**config.mk**
```make
export PLATFORM = ihp-sg13g2
export DESIGN_NAME = clock_set_ctrl_flat
export DESIGN_NICKNAME = d
export VERILOG_FILES = /design/src/rtl/clock_pkg.sv /design/src/rtl/clock_set_ctrl_if.sv /design/src/rtl/bcd_time_inc.sv /design/src/rtl/clock_set_ctrl.sv /design/src/flat_wrapper.sv
export SDC_FILE = /design/constraint.sdc
export NUM_CORES = 1
export LEC_CHECK = 0
export BUFFER_PORTS_ARGS = -buffer_cell sg13g2_buf_1
export CAP_MARGIN = 20
export CORE_ASPECT_RATIO = 0.6
export CORE_MARGIN = 25
export CORE_UTILIZATION = 60
export DETAILED_ROUTE_END_ITERATION = 8
export PLACE_DENSITY_LB_ADDON = 0.05
export SLEW_MARGIN = 15
export SYNTH_ARGS = -nofsm -noshare
export SYNTH_HDL_FRONTEND = slang
export SYNTH_HIERARCHICAL = 1
export SYNTH_SLANG_ARGS = --single-unit
```
**constraint.sdc**
```tcl
create_clock -name clk -period 1.9 [get_ports clk]
set_input_delay 0.095 -clock clk [delete_from_list [all_inputs] [get_ports clk]]
set_output_delay 0.095 -clock clk [all_outputs]
set_load 0.02 [all_outputs]
```
**src/rtl/clock_pkg.sv**
```systemverilog
// Shared types and constants for the 12-hour BCD clock controller.
package clock_pkg;

    // Display/state code. The encoding values are visible on the mode output.
    typedef enum logic [2:0] {
        StRun    = 3'd0,
        StSetHr  = 3'd1,
        StSetMin = 3'd2,
        StAlmHr  = 3'd3,
        StAlmMin = 3'd4
    } state_e;

    // One BCD 12-hour time value: HH:MM plus AM/PM (ap=1 means PM).
    typedef struct packed {
        logic [3:0] h1;
        logic [3:0] h2;
        logic [3:0] m1;
        logic [3:0] m2;
        logic       ap;
    } bcd_time_t;

    localparam bcd_time_t ResetTime = '{h1: 4'd1, h2: 4'd2, m1: 4'd0, m2: 4'd0, ap: 1'b0};

    localparam logic [3:0] BcdDigitMax   = 4'd9;
    localparam logic [3:0] BcdMinTensMax = 4'd5;
    localparam logic [7:0] HourMax       = 8'd12;

    // Binary value of a two-digit BCD hour; out-of-range digits give values above 12.
    function automatic logic [7:0] hour_bin(input logic [3:0] tens, input logic [3:0] units);
        return (8'(tens) * 8'd10) + 8'(units);
    endfunction

endpackage

```
**src/rtl/clock_set_ctrl_if.sv**
```systemverilog
// Front-panel / counter side signals of the clock set controller.
interface clock_set_ctrl_if;

    logic       btn_mode;
    logic       btn_inc;
    logic       alarm_en;
    logic [3:0] h1;
    logic [3:0] h2;
    logic [3:0] m1;
    logic [3:0] m2;
    logic       ap;

    logic       min_tick;
    logic       load;
    logic [3:0] ld_h1;
    logic [3:0] ld_h2;
    logic [3:0] ld_m1;
    logic [3:0] ld_m2;
    logic       ld_ap;
    logic [2:0] mode;
    logic       ring;

    // Controller side.
    modport master (
        input  btn_mode, btn_inc, alarm_en, h1, h2, m1, m2, ap,
        output min_tick, load, ld_h1, ld_h2, ld_m1, ld_m2, ld_ap, mode, ring
    );

    // Panel/counter side.
    modport slave (
        output btn_mode, btn_inc, alarm_en, h1, h2, m1, m2, ap,
        input  min_tick, load, ld_h1, ld_h2, ld_m1, ld_m2, ld_ap, mode, ring
    );

endinterface

```
**src/rtl/bcd_time_inc.sv**
```systemverilog
// Combinational single-step increment of either the hour or the minute field of a BCD time.
module bcd_time_inc
    import clock_pkg::*;
(
    input  bcd_time_t cur_i,
    input  logic      sel_hr_i,
    output bcd_time_t nxt_o
);

    logic [7:0] hour;
    logic [7:0] hour_nxt;

    // Hours cycle 01..12 (11->12 flips AM/PM); minutes cycle 00..59 without hour carry.
    always_comb begin
        nxt_o    = cur_i;
        hour     = hour_bin(cur_i.h1, cur_i.h2);
        hour_nxt = hour + 8'd1;
        if (sel_hr_i) begin
            if (hour == HourMax - 8'd1) begin
                nxt_o.h1 = 4'd1;
                nxt_o.h2 = 4'd2;
                nxt_o.ap = ~cur_i.ap;
            end else if ((hour < HourMax - 8'd1) && (cur_i.h2 <= BcdDigitMax)) begin
                if (hour_nxt >= 8'd10) begin
                    nxt_o.h1 = 4'd1;
                    nxt_o.h2 = 4'(hour_nxt - 8'd10);
                end else begin
                    nxt_o.h1 = 4'd0;
                    nxt_o.h2 = hour_nxt[3:0];
                end
            end else begin
                // 12 and any non-canonical hour restart at 01 with AM/PM kept.
                nxt_o.h1 = 4'd0;
                nxt_o.h2 = 4'd1;
            end
        end else begin
            if (cur_i.m2 < BcdDigitMax) begin
                nxt_o.m2 = cur_i.m2 + 4'd1;
            end else begin
                nxt_o.m2 = 4'd0;
                if (cur_i.m1 < BcdMinTensMax) begin
                    nxt_o.m1 = cur_i.m1 + 4'd1;
                end else begin
                    nxt_o.m1 = 4'd0;
                end
            end
        end
    end

endmodule

```
**src/rtl/clock_set_ctrl.sv**
```systemverilog
// Sequencer for the BCD 12-hour counter: minute prescaler, set/alarm edit FSM, alarm ring.
module clock_set_ctrl
    import clock_pkg::*;
#(
    parameter int unsigned TICK_DIV = 6000,
    parameter int unsigned CNT_W    = 13
) (
    input logic             clk,
    input logic             reset,
    clock_set_ctrl_if.master bus
);

    localparam logic [CNT_W-1:0] PrescMax = CNT_W'(TICK_DIV - 1);

    state_e           state_q, state_d;
    logic [CNT_W-1:0] presc_q, presc_d;
    logic             min_tick_q, min_tick_d;
    logic             load_q, load_d;
    logic             ring_q, ring_d;
    logic             match_q;
    bcd_time_t        edit_q, edit_d;
    bcd_time_t        alarm_q, alarm_d;
    bcd_time_t        live, edit_inc, alarm_inc;
    logic             match;
    logic             mode_go;
    logic             inc_go;

    assign live  = '{h1: bus.h1, h2: bus.h2, m1: bus.m1, m2: bus.m2, ap: bus.ap};
    assign match = (live == alarm_q);

    // A ringing alarm swallows the first button press; mode beats inc when both arrive together.
    assign mode_go = bus.btn_mode && !ring_q;
    assign inc_go  = bus.btn_inc && !bus.btn_mode && !ring_q;

    bcd_time_inc u_time_inc (
        .cur_i    (edit_q),
        .sel_hr_i (state_q == StSetHr),
        .nxt_o    (edit_inc)
    );

    bcd_time_inc u_alarm_inc (
        .cur_i    (alarm_q),
        .sel_hr_i (state_q == StAlmHr),
        .nxt_o    (alarm_inc)
    );

    // Edit FSM next state; leaving SET_MIN commits the edited time to the counter.
    always_comb begin
        state_d = state_q;
        load_d  = 1'b0;
        if (mode_go) begin
            unique case (state_q)
                StRun:    state_d = StSetHr;
                StSetHr:  state_d = StSetMin;
                StSetMin: begin
                    state_d = StAlmHr;
                    load_d  = 1'b1;
                end
                StAlmHr:  state_d = StAlmMin;
                StAlmMin: state_d = StRun;
                default:  state_d = StRun;
            endcase
        end
    end

    // Edit and alarm registers: snapshot live time on entering edit, then step on btn_inc.
    always_comb begin
        edit_d  = edit_q;
        alarm_d = alarm_q;
        if ((state_q == StRun) && mode_go) begin
            edit_d = live;
        end else if (inc_go) begin
            if ((state_q == StSetHr) || (state_q == StSetMin)) begin
                edit_d = edit_inc;
            end else if ((state_q == StAlmHr) || (state_q == StAlmMin)) begin
                alarm_d = alarm_inc;
            end
        end
    end

    // Prescaler only runs in RUN so the displayed time freezes while editing.
    always_comb begin
        presc_d    = '0;
        min_tick_d = 1'b0;
        if ((state_q == StRun) && !mode_go) begin
            min_tick_d = (presc_q == PrescMax);
            presc_d    = (presc_q == PrescMax) ? '0 : presc_q + CNT_W'(1);
        end
    end

    // Ring latches on a rising match in RUN and drops on any button, disable or match loss.
    always_comb begin
        ring_d = 1'b0;
        if ((state_q == StRun) && (state_d == StRun)) begin
            if (ring_q) begin
                ring_d = !(bus.btn_mode || bus.btn_inc || !bus.alarm_en || !match);
            end else begin
                ring_d = bus.alarm_en && match && !match_q;
            end
        end
    end

    // State and datapath registers.
    always_ff @(posedge clk or posedge reset) begin
        if (reset) begin
            state_q    <= StRun;
            presc_q    <= '0;
            min_tick_q <= 1'b0;
            load_q     <= 1'b0;
            ring_q     <= 1'b0;
            match_q    <= 1'b0;
            edit_q     <= ResetTime;
            alarm_q    <= ResetTime;
        end else begin
            state_q    <= state_d;
            presc_q    <= presc_d;
            min_tick_q <= min_tick_d;
            load_q     <= load_d;
            ring_q     <= ring_d;
            match_q    <= match;
            edit_q     <= edit_d;
            alarm_q    <= alarm_d;
        end
    end

    assign bus.min_tick = min_tick_q;
    assign bus.load     = load_q;
    assign bus.ld_h1    = edit_q.h1;
    assign bus.ld_h2    = edit_q.h2;
    assign bus.ld_m1    = edit_q.m1;
    assign bus.ld_m2    = edit_q.m2;
    assign bus.ld_ap    = edit_q.ap;
    assign bus.mode     = state_q;
    assign bus.ring     = ring_q;

endmodule

```
**src/flat_wrapper.sv**
```systemverilog
// flat-port wrapper written by rule: the top's interface ports become plain ports
module clock_set_ctrl_flat import clock_pkg::*;
#(
    parameter int unsigned TICK_DIV = 6000,
    parameter int unsigned CNT_W    = 13
)
  (clk, reset, bus_btn_mode, bus_btn_inc, bus_alarm_en, bus_h1, bus_h2, bus_m1, bus_m2, bus_ap, bus_min_tick, bus_load, bus_ld_h1, bus_ld_h2, bus_ld_m1, bus_ld_m2, bus_ld_ap, bus_mode, bus_ring);
  clock_set_ctrl_if bus_i ();
  input logic clk;
  input logic reset;
  input wire logic [$bits(bus_i.btn_mode)-1:0] bus_btn_mode;
  input wire logic [$bits(bus_i.btn_inc)-1:0] bus_btn_inc;
  input wire logic [$bits(bus_i.alarm_en)-1:0] bus_alarm_en;
  input wire logic [$bits(bus_i.h1)-1:0] bus_h1;
  input wire logic [$bits(bus_i.h2)-1:0] bus_h2;
  input wire logic [$bits(bus_i.m1)-1:0] bus_m1;
  input wire logic [$bits(bus_i.m2)-1:0] bus_m2;
  input wire logic [$bits(bus_i.ap)-1:0] bus_ap;
  output wire logic [$bits(bus_i.min_tick)-1:0] bus_min_tick;
  output wire logic [$bits(bus_i.load)-1:0] bus_load;
  output wire logic [$bits(bus_i.ld_h1)-1:0] bus_ld_h1;
  output wire logic [$bits(bus_i.ld_h2)-1:0] bus_ld_h2;
  output wire logic [$bits(bus_i.ld_m1)-1:0] bus_ld_m1;
  output wire logic [$bits(bus_i.ld_m2)-1:0] bus_ld_m2;
  output wire logic [$bits(bus_i.ld_ap)-1:0] bus_ld_ap;
  output wire logic [$bits(bus_i.mode)-1:0] bus_mode;
  output wire logic [$bits(bus_i.ring)-1:0] bus_ring;
  assign bus_i.btn_mode = bus_btn_mode;
  assign bus_i.btn_inc = bus_btn_inc;
  assign bus_i.alarm_en = bus_alarm_en;
  assign bus_i.h1 = bus_h1;
  assign bus_i.h2 = bus_h2;
  assign bus_i.m1 = bus_m1;
  assign bus_i.m2 = bus_m2;
  assign bus_i.ap = bus_ap;
  assign bus_min_tick = bus_i.min_tick;
  assign bus_load = bus_i.load;
  assign bus_ld_h1 = bus_i.ld_h1;
  assign bus_ld_h2 = bus_i.ld_h2;
  assign bus_ld_m1 = bus_i.ld_m1;
  assign bus_ld_m2 = bus_i.ld_m2;
  assign bus_ld_ap = bus_i.ld_ap;
  assign bus_mode = bus_i.mode;
  assign bus_ring = bus_i.ring;
  clock_set_ctrl #(.TICK_DIV(TICK_DIV), .CNT_W(CNT_W)) u_core (.clk(clk), .reset(reset), .bus(bus_i));
endmodule
```
==> flow_summary.yaml <==
global_routing:
  grt_max_degree: 9
  grt_usage: 0.0701
  overflow: 0
  antenna_found_initial: 0
  grt_pass1_vias: 3246
  grt_pass1_wl_um: 20600
pwr:
  irDropWorstVdd_mv: 7.83
  p_leak_nw: 263
  cellPowerDensity_nw_per_um2: 651
  power_mw: 4.74
clock_network:
  cts_tree: "done"
  clk_latency_ns: 0.24
  cts.sinks: 54
  postCtsSetupRepairBufs: 0
  clockBufferDepth: 2
  ctsResizeCount: 0
  clockRootBuffer: "buf_4"
  cts_buffers: 9
  clkTransAtPathRegs_ns: 0.05
  h-tree-depth: 3
logic_synthesis:
  synthTopCellsByCount: "58 x mux2_1, 54 x dfrbpq_1, 39 x nor2_1, 38 x o21ai_1, 29 x inv_1"
  yosys-top-cells-area: "dfrbpq_1 38%, mux2_1 15%, xor2_1 5.0%, o21ai_1 5.0%, xnor2_1 4.6%"
  postSynthCellCount: 432
  synth-seq-cells: 54
  syn-mean-instance-area_um2: 16.0
  synth.distinct_cells: 33
  ys_seq_area_frac: 0.383
  ys.warnings.count: 6
  synth_most_common_cell: "mux2_1"
  yosys.area.top_type: "dfrbpq_1"
  syn-num-nets: 454
  synth_top_area_share: 0.383
  synth_ff_type: "dfrbpq_1"
  syn_area_um2: 6910
worst_setup_path:
  setup.worst_path.end_class: "flop"
  r2r_cells: 11
  crit_chain: "inv_1, buf_1, a21oi_2, o21ai_1, nand2_2, xnor2_1, or3_1, nand4_1, inv_1, mux2_1, mux2_1"
  crit_start: "u_core/bus.ld_h2[1]"
  critPathArrivalTime_ns: 1.75
  rr_startpoint: "u_core/bus.ld_h2[1]"
  max_stage_delay_ns: 0.19
  cp_max_fo: 5
  crit_required_ns: 2.02
  critPathLaunchType: "flop"
  critPathSlowestCell: "dfrbpq_1"
  path_class: "flop to flop"
sta:
  slew-limit-headroom: 0.833
  fin_crit_ns: 1.63
  drv_fanout: 0
  fin_crit_sh: 0.858
  skew_ns: 0.00883
  setup_viol: 0
  rsz0062_at_grt: "no"
  fmax_mhz: 613
  slew_violations: 0
  worst_pin_slew_ns: 0.418
  tns_ns: 0
  final-hold-violation-count: 0
min_path:
  min_from: "bus_h1[2]"
  whs_path_depth: 2
  min_path_type: "primary input to flop"
detailed_routing:
  wire_per_inst_um: 25.9
  remaining_drc_errors: 0
  num_vias: 3205
  drt-initial-drc-count: 249
  ant_nets: 0
  viasPerCell: 6.41
  drt_wl_total_um: 12900
  first_pass_iters: 4
layout:
  diodes: 0
  multi_input_area_um2: 3760
  nets: 522
  syn_to_final_growth_pct: 5.41
  drive_above_1_share: 0.0420
  final-seq-area_um2: 2650
  fill_cells: 547
placed_design:
  dpl.hpwl_um: 10400
  place.gp.congestion: 0.505
  portBuffers: 44
die:
  start_util: 0.632
  die_y_um: 133
  die_x_um: 189
  io_pins: 45
  nWellTaps: 0
  core_area_um2: 10900
  dieArea_um2: 25100
  row_count: 21
status:
  status: "finished clean"
flow_run:
  drv_cap: 0
-- layout by cell type (no fill, tap or decap) --
| master | Yosys | layout |
|---|---|---|
| a21o_1 | 2 | 2 |
| a21oi_1 | 8 | 8 |
| a21oi_2 | 2 | 2 |
| a221oi_1 | 2 | 2 |
| a22oi_1 | 5 | 5 |
| and2_1 | 7 | 7 |
| and4_1 | 1 | 1 |
| buf_1 | 5 | 75 |
| buf_2 | 3 | 2 |
| buf_4 | 5 | 9 |
| dfrbpq_1 | 54 | 54 |
| dlygate4sd3_1 | 0 | 1 |
| inv_1 | 29 | 31 |
| mux2_1 | 58 | 58 |
| nand2_1 | 25 | 25 |
| nand2_2 | 4 | 4 |
| nand2b_1 | 9 | 9 |
| nand2b_2 | 1 | 1 |
| nand3_1 | 17 | 17 |
| nand3b_1 | 1 | 1 |
| nand4_1 | 16 | 16 |
| nor2_1 | 39 | 39 |
| nor2b_1 | 12 | 12 |
| nor2b_2 | 2 | 2 |
| nor3_1 | 17 | 17 |
| nor3_2 | 1 | 1 |
| nor4_1 | 9 | 9 |
| o21ai_1 | 38 | 38 |
| or2_1 | 4 | 4 |
| or3_1 | 2 | 2 |
| xnor2_1 | 22 | 22 |
| xor2_1 | 24 | 24 |
-- metal layers --
layer | GRT usage | vias up | wire (um) | part of all wire
Metal1 | - | 1658 | - | -
Metal2 | 0.170 | 1464 | 6480 | 0.50
Metal3 | 0.116 | 79 | 6060 | 0.47
Metal4 | 0.00107 | 4 | 361 | 0.028
Metal5 | 0 | - | 28 | 0.0022
-- where the power goes --
| group | total, mW | internal [mW] | switching, mW |
|---|---|---|---|
| logic | 2.12 | 0.944 | 1.17 |
| registers | 2.20 | 1.94 | 0.257 |
| clock network | 0.427 | 0.178 | 0.248 |
| total | 4.74 | 3.06 | 1.68 |
-- worst max-delay path: cells and delay by family, from the launching register on --
family | cells | cell delay, ns
flops | 1 | 0.19
buf+inv | 3 | 0.32
xor+xnor | 1 | 0.19
mux | 2 | 0.22
simple gates | 3 | 0.39
compound gates | 2 | 0.21
-- final cells by class --
class                      instances  share of cell area
multi-input combinational        328               0.516
sequential                        54               0.363
timing repair buffer              78              0.0794
inverter                          29              0.0217
clock buffer                       9              0.0179
clock inverter                     2             0.00149
-- sequential cells by signal (all words and copies together) (netlist names) --
signal / cells
u_core/bus.ring: 1
u_core/bus.ld_h2: 4
u_core/bus.ld_h1: 4
u_core/bus.ld_m2: 4
u_core/bus.ld_ap: 1
u_core/bus.mode: 3
u_core/alarm_q: 17
u_core/bus.ld_m1: 4
u_core/bus.load: 1
u_core/bus.min_tick: 1
u_core/presc_q: 13
u_core/match_q: 1
-- through the flow --
stage / instances / utilization / instance area (um2) / hold WS, ns / setup slack, ns
2_1_floorplan: 432 / - / 6910 / 0.187 / 0.493
3_3_place_gp: 488 / 0.652 / 7130 / 0.272 / 0.409
3_5_place_dp: 488 / 0.652 / 7130 / 0.270 / 0.313
4_1_cts: 499 / 0.665 / 7270 / 0.0146 / 0.287
5_1_grt: 500 / 0.666 / 7290 / 0.0594 / 0.170
6_report: 500 / 0.666 / 7290 / 0.0828 / 0.270
-- timing repair --
action | CTS | global route
endpoints found under the setup margin | 0 | 0
hold endpoints to repair | 0 | 1
hold buffers | 0 | 1
-- worst paths after layout --
kind,end,slack (ns)
setup / recovery,u_core/bus.ld_h2[1],0.27
hold / removal,u_core/bus.ld_h1[2],0.08
setup reg to reg,u_core/bus.ld_h2[1],0.27
hold reg to reg,u_core/bus.load,0.32
max in group asynchronous,u_core/presc_q[7],1.21
min in group asynchronous,u_core/bus.mode[1],0.22
-- cell families after synthesis --
| logic type | Yosys count | share of synthesized area |
|---|---|---|
| DFF | 54 | 0.383 |
| AOI/OAI and AO/OA | 57 | 0.0803 |
| and+or+nand+nor | 167 | 0.215 |
| muxes | 58 | 0.152 |
| buffers and inverters | 50 | 0.0730 |
| xor gates and xnor gates | 46 | 0.0966 |
Note: power is estimated with default switching activity, not from simulation.
